[src/rtl/sp_unit_config.sv]
// rtl/sp_unit_config.sv - Shared SP unit function codes plus issuer state and status types
package sp_unit_config;

  // fn7[4:3] selects the subunit: 0=register file, 1=ALU, 2=MAC, 3=control
  localparam logic [6:0] SP_FUNC7_LOAD_REG  = 7'b000_0000;
  localparam logic [6:0] SP_FUNC7_STORE_REG = 7'b000_0001;
  localparam logic [6:0] SP_FUNC7_ALU_ADD   = 7'b000_1000;
  localparam logic [6:0] SP_FUNC7_ALU_SUB   = 7'b000_1001;
  localparam logic [6:0] SP_FUNC7_MAC       = 7'b001_0000;
  localparam logic [6:0] SP_FUNC7_CTRL      = 7'b001_1000;

  typedef enum logic [1:0] {
    SP_ISSUE_OK          = 2'd0,
    SP_ISSUE_ID_MISMATCH = 2'd1,
    SP_ISSUE_TIMEOUT     = 2'd2
  } sp_issuer_status_t;

  typedef enum logic [1:0] {
    IDLE  = 2'd0,
    ISSUE = 2'd1,
    WAIT  = 2'd2,
    RESP  = 2'd3
  } sp_issuer_state_t;

endpackage

[src/rtl/sp_cmd_issuer.sv]
// rtl/sp_cmd_issuer.sv - Single-outstanding SP command issuer with writeback ID check and timeout
module sp_cmd_issuer
  import sp_unit_config::*;
#(
  parameter int ID_W           = 2,
  parameter int DATA_W         = 32,
  parameter int TIMEOUT_CYCLES = 1024
) (
  input  logic              clk,
  input  logic              rst,
  input  logic              cmd_valid,
  output logic              cmd_ready,
  input  logic [6:0]        cmd_fn7,
  input  logic [DATA_W-1:0] cmd_rs1,
  input  logic [DATA_W-1:0] cmd_rs2,
  output logic              issue_new_request,
  input  logic              issue_ready,
  output logic [ID_W-1:0]   issue_id,
  output logic [6:0]        issue_fn7,
  output logic [DATA_W-1:0] issue_rs1,
  output logic [DATA_W-1:0] issue_rs2,
  input  logic              wb_done,
  input  logic [ID_W-1:0]   wb_id,
  input  logic [DATA_W-1:0] wb_rd,
  output logic              wb_ack,
  output logic              rsp_valid,
  input  logic              rsp_ready,
  output logic [DATA_W-1:0] rsp_data,
  output logic [6:0]        rsp_fn7,
  output logic [1:0]        rsp_status,
  output logic              busy
);

  localparam int TMO_W = $clog2(TIMEOUT_CYCLES);
  localparam logic [TMO_W-1:0] TMO_LAST = TMO_W'(TIMEOUT_CYCLES - 1);

  sp_issuer_state_t  state_q, state_d;
  logic [ID_W-1:0]   id_q, id_d;
  logic [TMO_W-1:0]  tmo_q, tmo_d;
  logic [ID_W-1:0]   issue_id_q, issue_id_d;
  logic [6:0]        issue_fn7_q, issue_fn7_d;
  logic [DATA_W-1:0] issue_rs1_q, issue_rs1_d;
  logic [DATA_W-1:0] issue_rs2_q, issue_rs2_d;
  logic              wb_ack_q, wb_ack_d;
  logic [DATA_W-1:0] rsp_data_q, rsp_data_d;
  logic [6:0]        rsp_fn7_q, rsp_fn7_d;
  sp_issuer_status_t rsp_status_q, rsp_status_d;

  always_comb begin
    state_d      = state_q;
    id_d         = id_q;
    tmo_d        = tmo_q;
    issue_id_d   = issue_id_q;
    issue_fn7_d  = issue_fn7_q;
    issue_rs1_d  = issue_rs1_q;
    issue_rs2_d  = issue_rs2_q;
    wb_ack_d     = 1'b0;
    rsp_data_d   = rsp_data_q;
    rsp_fn7_d    = rsp_fn7_q;
    rsp_status_d = rsp_status_q;

    case (state_q)
      IDLE: begin
        if (cmd_valid) begin
          issue_fn7_d = cmd_fn7;
          issue_rs1_d = cmd_rs1;
          issue_rs2_d = cmd_rs2;
          issue_id_d  = id_q;
          state_d     = ISSUE;
        end
      end
      ISSUE: begin
        if (issue_ready) begin
          id_d    = id_q + 1'b1;
          tmo_d   = '0;
          state_d = WAIT;
        end
      end
      WAIT: begin
        tmo_d = tmo_q + 1'b1;
        // A writeback on the final timeout cycle still counts as a completion.
        if (wb_done) begin
          wb_ack_d  = 1'b1;
          rsp_fn7_d = issue_fn7_q;
          state_d   = RESP;
          if (wb_id == issue_id_q) begin
            rsp_data_d   = wb_rd;
            rsp_status_d = SP_ISSUE_OK;
          end else begin
            rsp_data_d   = '0;
            rsp_status_d = SP_ISSUE_ID_MISMATCH;
          end
        end else if (tmo_q == TMO_LAST) begin
          rsp_fn7_d    = issue_fn7_q;
          rsp_data_d   = '0;
          rsp_status_d = SP_ISSUE_TIMEOUT;
          state_d      = RESP;
        end
      end
      RESP: begin
        if (rsp_ready) state_d = IDLE;
      end
      default: state_d = IDLE;
    endcase
  end

  always_ff @(posedge clk) begin
    if (!rst) begin
      state_q      <= IDLE;
      id_q         <= '0;
      tmo_q        <= '0;
      issue_id_q   <= '0;
      issue_fn7_q  <= '0;
      issue_rs1_q  <= '0;
      issue_rs2_q  <= '0;
      wb_ack_q     <= 1'b0;
      rsp_data_q   <= '0;
      rsp_fn7_q    <= '0;
      rsp_status_q <= SP_ISSUE_OK;
    end else begin
      state_q      <= state_d;
      id_q         <= id_d;
      tmo_q        <= tmo_d;
      issue_id_q   <= issue_id_d;
      issue_fn7_q  <= issue_fn7_d;
      issue_rs1_q  <= issue_rs1_d;
      issue_rs2_q  <= issue_rs2_d;
      wb_ack_q     <= wb_ack_d;
      rsp_data_q   <= rsp_data_d;
      rsp_fn7_q    <= rsp_fn7_d;
      rsp_status_q <= rsp_status_d;
    end
  end

  // The strobe is gated by issue_ready so it only fires on the cycle it is taken.
  assign issue_new_request = (state_q == ISSUE) && issue_ready;
  assign cmd_ready         = (state_q == IDLE);
  assign busy              = (state_q != IDLE);
  assign rsp_valid         = (state_q == RESP);
  assign issue_id          = issue_id_q;
  assign issue_fn7         = issue_fn7_q;
  assign issue_rs1         = issue_rs1_q;
  assign issue_rs2         = issue_rs2_q;
  assign wb_ack            = wb_ack_q;
  assign rsp_data          = rsp_data_q;
  assign rsp_fn7           = rsp_fn7_q;
  assign rsp_status        = rsp_status_q;

endmodule
[config.mk]
export PLATFORM = asap7
export DESIGN_NAME = sp_cmd_issuer
export DESIGN_NICKNAME = d
export VERILOG_FILES = /design/src/rtl/sp_unit_config.sv /design/src/rtl/sp_cmd_issuer.sv
export SDC_FILE = /design/constraint.sdc
export NUM_CORES = 1
export LEC_CHECK = 0
export BUFFER_PORTS_ARGS = -buffer_cell BUFx2_ASAP7_75t_R
export CORE_MARGIN = 1
export CORE_UTILIZATION = 43
export CORNER = BC
export DETAILED_ROUTE_END_ITERATION = 10
export PLACE_DENSITY = 0.71
export SLEW_MARGIN = 20
export SYNTH_ARGS = -nofsm -noshare
export SYNTH_HDL_FRONTEND = slang
export SYNTH_SLANG_ARGS = --single-unit
export TNS_END_PERCENT = 20
[constraint.sdc]
# times in ps, capacitances in fF
create_clock -name clk -period 543 [get_ports clk]
set_input_delay 54.3 -clock clk [delete_from_list [all_inputs] [get_ports clk]]
set_output_delay 54.3 -clock clk [all_outputs]
set_load 1 [all_outputs]
After elaboration in Yosys (flattened, before gate mapping)
Index checks and enable logic that the tools add are counted.
Word-level totals
  logic and storage cells: 50
  latch bits: 0
  memories: 0
  bits of input ports: 111
  bits in writable memories: 0
  register bits after elaboration: 129
  ROM bits: 0
Operators by class
  add/sub/neg operators: 2
  multiply operators: 0
  div/mod/pow operators: 0
  shift operators: 0
  reductions and logical operators: 11
  multiplexer cells: 17
  order comparisons: 0
  bitwise operators: 0
  eq/ne operators: 9
Operators by type and width (number)
  $mux 32: 3
  $pmux 10 s2: 1
  $mux 2: 7
  $mux 7: 2
  $add 10x1->10 const B: 1
  $eq 10x10->1 const B: 1
  $mux 10: 1
  $reduce_and 2->1: 5
  $pmux 2 s4: 1
  $reduce_bool 2->1: 3
  $eq 2x2->1 const B: 2
  $ne 2x2->1 const B: 2
  $reduce_and 4->1: 1
  $ne 3x3->1 const B: 1
  $add 2x1->2 const B: 1
  $eq 2x1->1 const B: 1
  $eq 2x2->1: 1
  $logic_not 2->1: 1
  $mux 1: 2
  $ne 2x1->1 const B: 1
  $logic_and 1x1->1: 1

Depth between registers and ports, before layout
Gate-level depths: netlist of run 1.
  word-level depth: 4
  depth in mapped cells: 7
  mapped depth without buffers: 5

Worst setup path before layout of run 1
No wires, ideal clock.
  path type: register -> register
  start point: reg tmo_q[1]
  end point: reg rsp_data_q[18] (netlist: rsp_data[18])
  library setup time: 15.0 ps
  cell stages (with the launch flop): 8
  path buffers: 2
  data required time: 528.0 ps
  data arrival time: 182.4 ps
  slack: 345.6 ps
  path through: DFFHQNx1 > OR4x2 > OR4x1 > INVx1 > OA21x2 > BUFx6f > BUFx6f > AO21x2
On the way
  word-level cells in the longest chain between the ends: 3
Ends and longest elaborated chain
  start: declaration: RTL line sp_cmd_issuer.sv:39  | logic [TMO_W-1:0] tmo_q, tmo_d;
  start signal: assignment: RTL line sp_cmd_issuer.sv:123  | tmo_q <= tmo_d;
  $eq 10x10->1: RTL line sp_cmd_issuer.sv:93  | end else if (tmo_q == TMO_LAST) begin
  $reduce_bool 2->1 (no line)
  $reduce_and 2->1 (no line)
  end signal: assignment: RTL line sp_cmd_issuer.sv:129  | rsp_data_q <= rsp_data_d;
  end: declaration: RTL line sp_cmd_issuer.sv:45  | logic [DATA_W-1:0] rsp_data_q, rsp_data_d;
No other way between the ends.
A chain may end at the register's enable or synchronous reset.

Final worst setup path of run 1
  start point: reg state_q[0]
  end point: out busy
On the way
  word-level cells in the longest chain between the ends: 1
Ends and longest elaborated chain
  start: declaration: RTL line sp_cmd_issuer.sv:37  | sp_issuer_state_t state_q, state_d;
  start signal: assignment: RTL line sp_cmd_issuer.sv:121  | state_q <= state_d;
  $reduce_bool 2->1: RTL line sp_cmd_issuer.sv:138  | assign busy = (state_q != IDLE);
  end: declaration: RTL line sp_cmd_issuer.sv:31  | output logic busy
No other way between the ends.

==> impl_summary.log, run 1 <==
INFO  metric dieHeight = 15.6 um
INFO  metric run_status = complete, no violations
INFO  metric cells_after_dpl = 921
INFO  metric worst_setup_path_start_kind = register
INFO  metric clock_skew = 3.11 ps
INFO  metric port_buffers = 229
INFO  metric global_route.overflow_total = 0
INFO  metric ctsHoldBuffers = 0
INFO  metric critPathRequiredTime = 489 ps
INFO  metric yosys.area.top_type_share = 47.1%
INFO  metric cts_made_buffers = 17
INFO  metric hold-worst-slack = 11.8 ps
INFO  metric place_congestion = 0.552
INFO  metric synth.avg_cell_area = 0.125 um2
INFO  metric area_occupied_by_multi_input_gates = 32.3 um2
INFO  metric drt_first_pass_iters = 3
INFO  metric cts_tree = built
INFO  metric mappedNetlistNets = 749
INFO  metric avgViaCountPerCell = 6.59
INFO  metric ys_top_cells_by_count = 133 x INVx1, 129 x DFFHQNx1, 79 x AO21x1
INFO  metric cellLeakagePower = 64.8 nW
INFO  metric routed-via-count = 6,278
INFO  metric route.detailed.wl_per_inst = 1.92 um
INFO  metric synth_area_leaders = DFFHQNx1 47%, OA211x2 11%, AO21x1 8.7%, INVx1 7.3%, AND2x2 4.3%
INFO  metric antenna_cells_inserted = 0
INFO  metric post-cts-setup-buffers = 0
INFO  metric clkTransAtPathRegs = 11 ps
INFO  metric start_util = 43.6%
INFO  metric first_pass_grt_wire_length = 2850 um
INFO  metric worst-path-max-fanout = 41
INFO  metric number_of_global_route_vias_before_repair = 5,736
INFO  metric synth.distinct_cells = 25
INFO  metric share_of_async_settable_or_async_resettable_flops_after_synthesis = 0%
INFO  metric final_setup_fails = 0
INFO  metric worst-setup-path-type = reg2out
INFO  metric upper_clock_frequency_limit = 2930 MHz
INFO  metric drt_iter0_markers = 199
INFO  metric vdd.ir_drop.worst = 0.00311 V
INFO  metric grt_start_max_net_pins = 80
INFO  metric clock_period_minus_final_worst_setup_slack = 341 ps
INFO  metric die_w = 15.6 um
INFO  metric drtAntennaViolNets = 0
INFO  metric clock_sinks = 129
INFO  metric fraction_of_final_layout_cells_with_drive_strength_greater_than_1 = 52.4%
INFO  metric synthesized_netlist_cell_count = 638
INFO  metric final.fill_count = 994
INFO  metric cts_repair_resize_count = 0
INFO  metric layout-area-overhead-vs-synth = 27.4%
INFO  metric synth_flop_cell = DFFHQNx1
INFO  metric post-synth-top-area-cell = DFFHQNx1
INFO  metric layout.nets = 951
INFO  metric finalHoldViolCount = 0
INFO  metric final_worst_path_cycle_share = 62.9%
INFO  metric netlist_area = 79.8 um2
INFO  metric cts-root-buf = BUFx4
INFO  metric critical_path_arrival = 287 ps
INFO  metric sequential_area_share_after_synthesis = 47.1%
INFO  metric design.portCount = 230
INFO  metric grt_use_total = 9.10%
INFO  metric relative_slew_margins = 40.6%
INFO  metric core_area = 183 um2
INFO  metric drc = 0
INFO  metric register_area = 37.6 um2
INFO  metric worst_slew_pin_slew = 190 ps
INFO  metric synth.ff_latch_count = 129
INFO  metric finalMaxSlewViolations = 0
INFO  metric dieArea = 244 um2
INFO  metric hold_class = in2reg
INFO  metric power.density = 10,000 nW/um2
INFO  metric clock_tree.buffer_depth = 2
INFO  metric setup_total_negative_slack = 0 ps
INFO  metric maxcap_violations = 0
INFO  metric dp_hpwl = 1270 um
INFO  metric synthMostInstantiatedCell = INVx1
INFO  metric instances_no_fill = 953
INFO  metric rsz0062_at_grt = false
INFO  metric route.final.wire_length = 1830 um
INFO  metric final_area = 102 um2
INFO  metric htree_num_levels = 4
INFO  metric clk_latency = 60 ps
INFO  metric synth.yosys.warnings = 1
INFO  metric post-layout-total-power = 0.00102 W
INFO  metric num_rows = 50
INFO  metric dpl_cell_area = 95.7 um2
INFO  metric setup.worst_path.end_class = output pin
==> per-layer routing <==
| metal | vias up | wire, um | track usage (%) |
|---|---|---|---|
| M7 | - | 0 | 0 |
| M6 | 0 | 0 | 0 |
| M5 | 0 | 151 | 4.89 |
| M4 | 163 | 190 | 3.70 |
| M3 | 415 | 797 | 16.0 |
| M2 | 3195 | 692 | 20.6 |
| M1 | 2505 | - | - |
==> power by group <==
group | total (W) | internal, W | leakage, nW | switching [W]
Combinational | 0.000171 | 0.0000931 | 38.1 | 0.0000780
Clock | 0.000445 | 0.000287 | 5.67 | 0.000158
Sequential | 0.000403 | 0.000395 | 21.0 | 0.00000822
==> final cells by class <==
cell class              instances  share of cell area [%]
clock inverters                 8                   0.674
clock buffers                  24                    5.25
inverters                     133                    5.72
repair buffers                233                    16.8
multi-input cells             326                    31.7
well taps                     100                    2.87
flip-flops and latches        129                    37.0
==> final timing paths <==
kind	slack, ps	cells after the start	endpoint	start
worst max-delay path	202	4	busy	state_q[0]$_SDFFE_PN0P_
worst min-delay path	12	3	state_q[0]$_SDFFE_PN0P_	rsp_ready
worst max register to register	273	4	issue_rs2[27]$_SDFFE_PN0P_	state_q[0]$_SDFFE_PN0P_
worst min register to register	47	2	rsp_fn7[1]$_SDFFE_PN0P_	rsp_fn7[1]$_SDFFE_PN0P_
==> state kept, by name, indices dropped and copies added, names as in the netlist, 2 cells and up <==
| signal | count |
|---|---|
| tmo_q | 10 |
| rsp_status | 2 |
| state_q | 2 |
| issue_fn7 | 7 |
| rsp_data | 32 |
| rsp_fn7 | 7 |
| id_q | 2 |
| issue_rs2 | 32 |
| issue_id | 2 |
| issue_rs1 | 32 |
==> per-stage QoR <==
stage	util (%)	setup slack (ps)
2_1_floorplan	-	346
3_3_place_gp	52.3	261
3_5_place_dp	52.3	266
4_1_cts	55.6	223
5_1_grt	55.6	200
6_report	55.6	202
==> cells in the final DEF (no fill, tap or decap), types with 2 or more instances in the layout <==
cell,n
AND2x2,39
AND3x1,39
AND4x1,3
AO21x1,79
AO21x2,33
BUFx10,16
BUFx12,2
BUFx2,230
BUFx24,3
BUFx3,4
DFFHQNx1,129
INVx1,133
INVx3,5
INVx5,2
NAND2x1,7
NOR2x1,3
OA211x2,78
OA21x2,24
OR3x1,7
OR4x1,2
XOR2x2,3
==> critical path, stage by stage, from the launching register on <==
cell,delay (ps)
DFFHQNx1,57
AND2x2,52
BUFx3,47
INVx1,11
BUFx2,17
==> cell families after synthesis <==
kind of cell,after synthesis,synth area share (%)
buffers and inverters,183,12.4
DFF,129,47.1
and+or+nand+nor,105,11.8
AOI/OAI and AO/OA,217,27.8
xor gates and xnor gates,4,0.804
Note: power is estimated with default switching activity, not from simulation.
==> run 2: changes to the inputs <==
==> constraint.sdc (replaced) <==
# times in ps, capacitances in fF
create_clock -name clk -period 355 [get_ports clk]
set_input_delay 35.5 -clock clk [delete_from_list [all_inputs] [get_ports clk]]
set_output_delay 35.5 -clock clk [all_outputs]
set_load 1 [all_outputs]
==> run 2 against run 1 <==
Against the previous run:
- global-route usage increased by 0.40 points
- critical path depth unchanged
- largest cell class unchanged
- via count increased by 8.8%
- cell count increased by 12%
- sequential power increased by 53%
- largest power group unchanged
==> impl_summary.log, run 2 (synthesized netlist as in run 1, its figures left out) <==
INFO  metric global_route.overflow_total = 0 (unchanged)
INFO  metric clock_skew = 5.17 ps (was 3.11 ps)
INFO  metric reg2reg_from = tmo_q[1]$_SDFFE_PN0P_ (was state_q[0]$_SDFFE_PN0P_)
INFO  metric dpl_cell_area = 96.0 um2 (was 95.7 um2)
INFO  metric critPathRequiredTime = 320 ps (was 489 ps)
INFO  metric post-layout-total-power = 0.00164 W (was 0.00102 W)
INFO  metric worst-setup-path-type = reg2out (unchanged)
INFO  metric hold_end = issue_rs1[25]$_SDFFE_PN0P_ (was state_q[0]$_SDFFE_PN0P_)
INFO  metric number_of_global_route_vias_before_repair = 6,203 (was 5,736)
INFO  metric post-place-ws = 127 ps (was 266 ps)
INFO  metric htree_num_levels = 4 (unchanged)
INFO  metric setup_total_negative_slack = 0 ps (unchanged)
INFO  metric finalMaxSlewViolations = 0 (unchanged)
INFO  metric register_area = 37.6 um2 (unchanged)
INFO  metric worst_slew_pin_slew = 196 ps (was 190 ps)
INFO  metric power.density = 14,700 nW/um2 (was 10,000 nW/um2)
INFO  metric critical_path.reg2reg.endpoint = rsp_data[22]$_SDFFE_PN0P_ (was issue_rs2[27]$_SDFFE_PN0P_)
INFO  metric finalHoldViolCount = 0 (unchanged)
INFO  metric core_area = 183 um2 (unchanged)
INFO  metric num_rows = 50 (unchanged)
INFO  metric routed-via-count = 6,828 (was 6,278)
INFO  metric clock_period_minus_final_worst_setup_slack = 282 ps
INFO  metric die_w = 15.6 um (unchanged)
INFO  metric hold_path_startpoint = cmd_rs1[25] (was rsp_ready)
INFO  metric start_util = 43.6% (unchanged)
INFO  metric relative_slew_margins = 38.8% (was 40.6%)
INFO  metric avgViaCountPerCell = 6.39 (was 6.59)
INFO  metric layout.nets = 1,067 (was 951)
INFO  metric cellLeakagePower = 70.6 nW (was 64.8 nW)
INFO  metric critical_path_arrival = 247 ps (was 287 ps)
INFO  metric cts_tree = built (unchanged)
INFO  metric mostFrequentLayoutCell = BUFx2 (unchanged)
INFO  metric grt_start_max_net_pins = 130 (was 80)
INFO  metric clk_latency = 63 ps (was 60 ps)
INFO  metric cp_cell_sequence = AND2x2 -> BUFx3 -> INVx1 -> BUFx2 (unchanged)
INFO  metric setup.worst_path.end_class = output pin (unchanged)
INFO  metric layout-area-overhead-vs-synth = 39.4% (was 27.4%)
INFO  metric area_occupied_by_multi_input_gates = 32.3 um2 (unchanged)
INFO  metric clock_tree.buffer_depth = 2 (unchanged)
INFO  metric layout_common_cells = 343 x BUFx2, 133 x INVx1, 129 x DFFHQNx1 (was 230 x BUFx2, 133 x INVx1, 129 x DFFHQNx1)
INFO  metric finalCoreUtilization = 60.8% (was 55.6%)
INFO  metric grt_use_total = 9.50% (was 9.10%)
INFO  metric clkTransAtPathRegs = 14 ps (was 11 ps)
INFO  metric fraction_of_final_layout_cells_with_drive_strength_greater_than_1 = 58.1% (was 52.4%)
INFO  metric pnr_worst_setup_slack = 72.8 ps (was 202 ps)
INFO  metric place_congestion = 0.554 (was 0.552)
INFO  metric final_worst_path_cycle_share = 79.5%
INFO  metric drt_first_pass_iters = 4 (was 3)
INFO  metric vdd.ir_drop.worst = 0.00603 V (was 0.00311 V)
INFO  metric setup.reg_to_reg.worst_slack = 128 ps (was 273 ps)
INFO  metric drc = 0 (unchanged)
INFO  metric design.portCount = 230 (unchanged)
INFO  metric antenna_cells_inserted = 0 (unchanged)
INFO  metric upper_clock_frequency_limit = 3540 MHz
INFO  metric critPathSlowestCell = BUFx3 (was DFFHQNx1)
INFO  metric hold_class = in2reg (unchanged)
INFO  metric cts_made_buffers = 17 (unchanged)
INFO  metric dieHeight = 15.6 um (unchanged)
INFO  metric route.final.wire_length = 1980 um (was 1830 um)
INFO  metric final_setup_fails = 0 (unchanged)
INFO  metric rsz0062_at_grt = false (unchanged)
INFO  metric dieArea = 244 um2 (unchanged)
INFO  metric whs_path_cells = 3 (unchanged)
INFO  metric worst_setup_path_start_kind = register (unchanged)
INFO  metric route.detailed.wl_per_inst = 1.85 um (was 1.92 um)
INFO  metric first_pass_grt_wire_length = 3000 um (was 2850 um)
INFO  metric worst_r2r_path_depth = 5 (was 4)
INFO  metric drtAntennaViolNets = 0 (unchanged)
INFO  metric cts-root-buf = BUFx4 (unchanged)
INFO  metric run_status = complete, no violations (unchanged)
INFO  metric drt_iter0_markers = 156 (was 199)
INFO  metric dp_hpwl = 1280 um (was 1270 um)
INFO  metric timing.critical_path.slowest_cell_delay = 60 ps (was 57 ps)
INFO  metric clock_sinks = 129 (unchanged)
INFO  metric final.fill_count = 907 (was 994)
INFO  metric maxcap_violations = 0 (unchanged)
INFO  metric port_buffers = 229 (unchanged)
INFO  metric worst-path-max-fanout = 75 (was 41)
INFO  metric final_area = 111 um2 (was 102 um2)
INFO  metric cts_repair_resize_count = 0 (unchanged)
run 2: power breakdown:
part	leakage, nW	total (W)	internal [W]	switching [W]
registers	21.0	0.000616	0.000603	0.0000128
logic	43.5	0.000294	0.000165	0.000128
clock network	6.17	0.000730	0.000471	0.000259
total	70.6	0.00164	0.00124	0.000400
run 2: what timing repair did:
| action | 4_1_cts | 5_1_grt |
|---|---|---|
| setup buffers | 0 | 0 |
| hold endpoints to repair | 82 | 32 |
| hold buffers | 82 | 32 |
run 2: how the worst max path moves through the flow:
stage / start / endpoint / slack [ps] / cells after the start
4_1_cts: state_q[0]$_SDFFE_PN0P_ / busy / 73 / 4
2_1_floorplan: tmo_q[1]$_SDFFE_PN0P_ / rsp_data[18]$_SDFFE_PN0P_ / 158 / 7
6_report: state_q[0]$_SDFFE_PN0P_ / busy / 73 / 4
3_3_place_gp: tmo_q[1]$_SDFFE_PN0P_ / rsp_status[1]$_SDFFE_PN0P_ / 128 / 5
5_1_grt: state_q[0]$_SDFFE_PN0P_ / busy / 60 / 4
3_5_place_dp: tmo_q[1]$_SDFFE_PN0P_ / rsp_data[25]$_SDFFE_PN0P_ / 127 / 5
run 2: cell type report:
type,count,share of cell area (%)
multi-input cells,326,29.0
clock buffers,23,5.02
clock inverters,9,1.15
inverters,133,5.23
repair buffers,349,23.1
well taps,100,2.62
flip-flops and latches,129,33.8
run 2: worst max-delay path, delay by kind of cell (launching register included):
family	cells	cell delay, ps
buf+inv	3	90
simple gates	1	24
flops	1	57
run 2: stage by stage:
stage,std cells,hold WS [ps]
after floorplan,638,36.0
after global placement,923,45.7
after detailed placement,923,46.2
after CTS,1037,0.00591
after global routing,1069,0.0483
final,1069,3.65
run 2: metal layers:
layer | vias up | wire (um) | GRT usage, %
M3 | 444 | 899 | 17.2
M5 | 0 | 138 | 4.40
M7 | - | 0 | 0
M4 | 172 | 186 | 3.91
M1 | 2737 | - | -
M2 | 3475 | 757 | 21.4
M6 | 0 | 0 | 0
==> run 3: changes to the inputs <==
--- a/config.mk
+++ b/config.mk
@@ -5,12 +5,13 @@
 export SDC_FILE = /design/constraint.sdc
 export NUM_CORES = 1
 export LEC_CHECK = 0
+export ABC_AREA = 1
 export BUFFER_PORTS_ARGS = -buffer_cell BUFx2_ASAP7_75t_R
 export CORE_MARGIN = 1
 export CORE_UTILIZATION = 43
 export CORNER = BC
 export DETAILED_ROUTE_END_ITERATION = 10
-export PLACE_DENSITY = 0.71
+export PLACE_DENSITY = 0.72
 export SLEW_MARGIN = 20
 export SYNTH_ARGS = -nofsm -noshare
 export SYNTH_HDL_FRONTEND = slang
==> constraint.sdc (replaced) <==
# times in ps, capacitances in fF
create_clock -name clk -period 250 [get_ports clk]
set_input_delay 25 -clock clk [delete_from_list [all_inputs] [get_ports clk]]
set_output_delay 25 -clock clk [all_outputs]
set_load 1 [all_outputs]
==> run 3 against run 2 <==
Against the previous run:
- sequential share of layout area decreased by 3.1 points
- global-route usage down 0.13 points
- via count increased by 8.8%
- clock skew fell by 1.6 ps
- register-to-register slack lost 100 ps
- first-iteration DRC count down 19%
==> impl_summary.log, run 3 <==
INFO  metric run_status = complete, no violations (unchanged)
INFO  metric synth_area_leaders = DFFHQNx1 41%, OA211x2 9.3%, OR4x1 8.0%, NOR2x2 6.5%, INVx1 6.4% (was DFFHQNx1 47%, OA211x2 11%, AO21x1 8.7%, INVx1 7.3%, AND2x2 4.3%)
INFO  metric worst-setup-path-type = reg2reg (was reg2out)
INFO  metric worst-path-max-fanout = 67 (was 75)
INFO  metric vdd.ir_drop.worst = 0.00761 V (was 0.00603 V)
INFO  metric htree_num_levels = 4 (unchanged)
INFO  metric ys_top_cells_by_count = 135 x INVx1, 129 x DFFHQNx1, 74 x OA211x2 (was 133 x INVx1, 129 x DFFHQNx1, 79 x AO21x1)
INFO  metric timing.critical_path.slowest_cell_delay = 60 ps (about the same)
INFO  metric combinationalPowerShare = 23.8% (was 17.9%)
INFO  metric grt_use_total = 9.37% (was 9.50%)
INFO  metric power.share.sequential = 36.5% (was 37.6%)
INFO  metric final_worst_path_cycle_share = 90.0%
INFO  metric finalHoldViolCount = 0 (unchanged)
INFO  metric global_route.overflow_total = 0 (unchanged)
INFO  metric clock_tree.buffer_depth = 2 (unchanged)
INFO  metric synth.avg_cell_area = 0.132 um2 (was 0.125 um2)
INFO  metric first_pass_grt_wire_length = 3420 um (was 3000 um)
INFO  metric maxcap_violations = 0 (unchanged)
INFO  metric finalMaxSlewViolations = 0 (unchanged)
INFO  metric layout_common_cells = 334 x BUFx2, 135 x INVx1, 129 x DFFHQNx1 (was 343 x BUFx2, 133 x INVx1, 129 x DFFHQNx1)
INFO  metric fraction_of_final_layout_cells_with_drive_strength_greater_than_1 = 54.5% (was 58.1%)
INFO  metric relative_slew_margins = 57.1% (was 38.8%)
INFO  metric hold_class = in2reg (unchanged)
INFO  metric cts_repair_resize_count = 0 (unchanged)
INFO  metric yosys.area.top_type_share = 40.7% (was 47.1%)
INFO  metric dpl_cell_area = 108 um2 (was 96.0 um2)
INFO  metric sequential_area_share_after_synthesis = 40.7% (was 47.1%)
INFO  metric cp_cell_sequence = INVx5 -> NOR2x2 -> OAI21x1 -> BUFx24 -> AND2x4 -> NOR2x2 (was AND2x2 -> BUFx3 -> INVx1 -> BUFx2)
INFO  metric final_area = 122 um2 (was 111 um2)
INFO  metric clk_latency = 61 ps (was 63 ps)
INFO  metric post-cts-setup-buffers = 0 (unchanged)
INFO  metric hold_path_startpoint = wb_rd[20] (was cmd_rs1[25])
INFO  metric cellLeakagePower = 79.9 nW (was 70.6 nW)
INFO  metric upper_clock_frequency_limit = 4450 MHz
INFO  metric synth_flop_cell = DFFHQNx1 (unchanged)
INFO  metric layout-area-overhead-vs-synth = 32.3% (was 39.4%)
INFO  metric synthMostInstantiatedCell = INVx1 (unchanged)
INFO  metric clock_sinks = 129 (unchanged)
INFO  metric drtAntennaViolNets = 0 (unchanged)
INFO  metric final_setup_fails = 0 (unchanged)
INFO  metric drt_first_pass_iters = 4 (unchanged)
INFO  metric path_delay_family = simple AND/OR/NAND/NOR gates (was buffers and inverters)
INFO  metric worst_slew_pin_slew = 137 ps (was 196 ps)
INFO  metric cts_made_buffers = 17 (unchanged)
INFO  metric dieHeight = 16.7 um (was 15.6 um)
INFO  metric worst_setup_path_start_kind = register (unchanged)
INFO  metric post-synth-top-area-cell = DFFHQNx1 (unchanged)
INFO  metric synth.ff_latch_count = 129 (unchanged)
INFO  metric design.portCount = 230 (unchanged)
INFO  metric cellInternalPower = 0.00186 W (was 0.00124 W)
INFO  metric clkTransAtPathRegs = 13 ps (was 14 ps)
INFO  metric core_area = 209 um2 (was 183 um2)
INFO  metric reg2reg_from = state_q[0]$_SDFFE_PN0P_ (was tmo_q[1]$_SDFFE_PN0P_)
INFO  metric place_congestion = 0.563 (was 0.554)
INFO  metric routed-via-count = 7,432 (was 6,828)
INFO  metric drt_iter0_markers = 127 (was 156)
INFO  metric dp_hpwl = 1440 um (was 1280 um)
INFO  metric cts-root-buf = BUFx4 (unchanged)
INFO  metric mappedNetlistNets = 810 (was 749)
INFO  metric hold-worst-slack = 2.88 ps (was 3.65 ps)
INFO  metric port_buffers = 229 (unchanged)
INFO  metric route.detailed.wl_per_inst = 1.91 um (was 1.85 um)
INFO  metric die_w = 16.7 um (was 15.6 um)
INFO  metric num_rows = 53 (was 50)
INFO  metric critPathBufInv = 2 (was 3)
INFO  metric critPathRequiredTime = 301 ps (was 320 ps)
INFO  metric mostFrequentLayoutCell = BUFx2 (unchanged)
INFO  metric total_switching_power = 0.000695 W (was 0.000400 W)
INFO  metric critPathSlowestCell = DFFHQNx1 (was BUFx3)
INFO  metric antenna_cells_inserted = 0 (unchanged)
INFO  metric groute.layer.m2.usage = 21.1% (was 21.4%)
INFO  metric number_of_global_route_vias_before_repair = 7,027 (was 6,203)
INFO  metric route.final.wire_length = 2140 um (was 1980 um)
INFO  metric ctsHoldBuffers = 105 (was 82)
INFO  metric power_share_of_the_clock_group = 39.7% (was 44.5%)
INFO  metric synth.yosys.warnings = 1 (unchanged)
INFO  metric clock_period_minus_final_worst_setup_slack = 225 ps
INFO  metric instances_no_fill = 1,125 (was 1,069)
INFO  metric setup.worst_path.end_class = register (was output pin)
INFO  metric cells_after_dpl = 988 (was 923)
INFO  metric cts_tree = built (unchanged)
INFO  metric rsz0062_at_grt = false (unchanged)
INFO  metric timing.critical_path.mode_cell = NOR2x2
INFO  metric critical_path_arrival = 276 ps (was 247 ps)
INFO  metric grt_start_max_net_pins = 68 (was 130)
INFO  metric clock_skew = 3.53 ps (was 5.17 ps)
INFO  metric startpoint = state_q[0]$_SDFFE_PN0P_ (unchanged)
INFO  metric power.density = 20,900 nW/um2 (was 14,700 nW/um2)
INFO  metric layout.nets = 1,117 (was 1,067)
INFO  metric grtUsagem3 = 16.6% (was 17.2%)
INFO  metric synthesized_netlist_cell_count = 699 (was 638)
INFO  metric avgViaCountPerCell = 6.61 (was 6.39)
INFO  metric switching_share = 27.2% (was 24.4%)
INFO  metric dieArea = 277 um2 (was 244 um2)
INFO  metric setup_total_negative_slack = 0 ps (unchanged)
INFO  metric use_m4 = 5.51% (was 3.91%)
INFO  metric synth.distinct_cells = 28 (was 25)
INFO  metric netlist_area = 92.4 um2 (was 79.8 um2)
INFO  metric share_of_async_settable_or_async_resettable_flops_after_synthesis = 0% (unchanged)
INFO  metric start_util = 44.3% (was 43.6%)
INFO  metric drc = 0 (unchanged)
INFO  metric grt_most_used_layer = M2 (unchanged)
[run 3: changes by cell type after synthesis, sizes merged, moves of 4 or more]
cell | before | now
AND2 | 39 | 46
AO21 | 112 | 9
AOI21 | 0 | 6
BUF | 50 | 61
NAND2 | 7 | 14
NOR2 | 3 | 54
OA21 | 24 | 6
OA211 | 78 | 74
OAI21 | 1 | 42
OR3 | 8 | 2
OR4 | 3 | 72
[run 3: worst paths after layout]
path                                endpoint  slack [ps]  cells past startpoint
hold / removal     rsp_data[20]$_SDFFE_PN0P_           3                      5
setup reg to reg     rsp_fn7[1]$_SDFFE_PN0P_          25                      6
hold reg to reg   rsp_status[1]$_SDFFE_PN0P_          36                      1
setup / recovery     rsp_fn7[1]$_SDFFE_PN0P_          25                      6
[run 3: stage by stage]
step / setup slack (ps) / utilization, % / total power [W]
2_1_floorplan: 59.1 / - / 0.00138
5_1_grt: 9.62 / 58.6 / 0.00262
6_report: 25.1 / 58.6 / 0.00255
3_5_place_dp: 42.8 / 51.9 / 0.00152
4_1_cts: 28.5 / 58.6 / 0.00256
3_3_place_gp: 42.7 / 51.9 / 0.00152
[run 3: cells by family after synthesis]
kind of cell	count (synthesis)	synth area share, %
xor gates and xnor gates	2	0.347
DFF	129	40.7
and+or+nand+nor	229	28.3
AOI/OAI and AO/OA	142	17.9
buffers and inverters	197	12.8
[run 3: power groups by stage]
stage	logic, W	registers, W	clock network [W]
global route	0.000633	0.000934	0.00105
finish	0.000606	0.000931	0.00101
global placement	0.000564	0.000954	0
CTS	0.000604	0.000932	0.00103
floorplan	0.000433	0.000950	0
detailed placement	0.000566	0.000955	0
[run 3: area by class of cell]
type / instances / area, um2
Timing Repair Buffer: 349 / 26.2
Sequential cell: 129 / 37.6
Multi-Input combinational cell: 373 / 43.0
Inverter: 136 / 6.01
Clock buffer: 22 / 5.35
Fill cell: 1016 / 86.4
Tap cell: 106 / 3.09
Clock inverter: 10 / 0.962
[run 3: worst register-to-register path, stage delays in order (launching register included)]
cell and delay [ps]:
DFFHQNx1 60, INVx5 16, NOR2x2 22, OAI21x1 22, BUFx24 29, AND2x4 60, NOR2x2 7
[run 3: per-layer routing]
metal	share of wire, %	vias up	wire length, um
M2	37	3813	793
M4	15	111	322
M7	0	-	0
M1	-	2933	-
M3	44	575	945
M6	0	0	0
M5	3.8	0	82
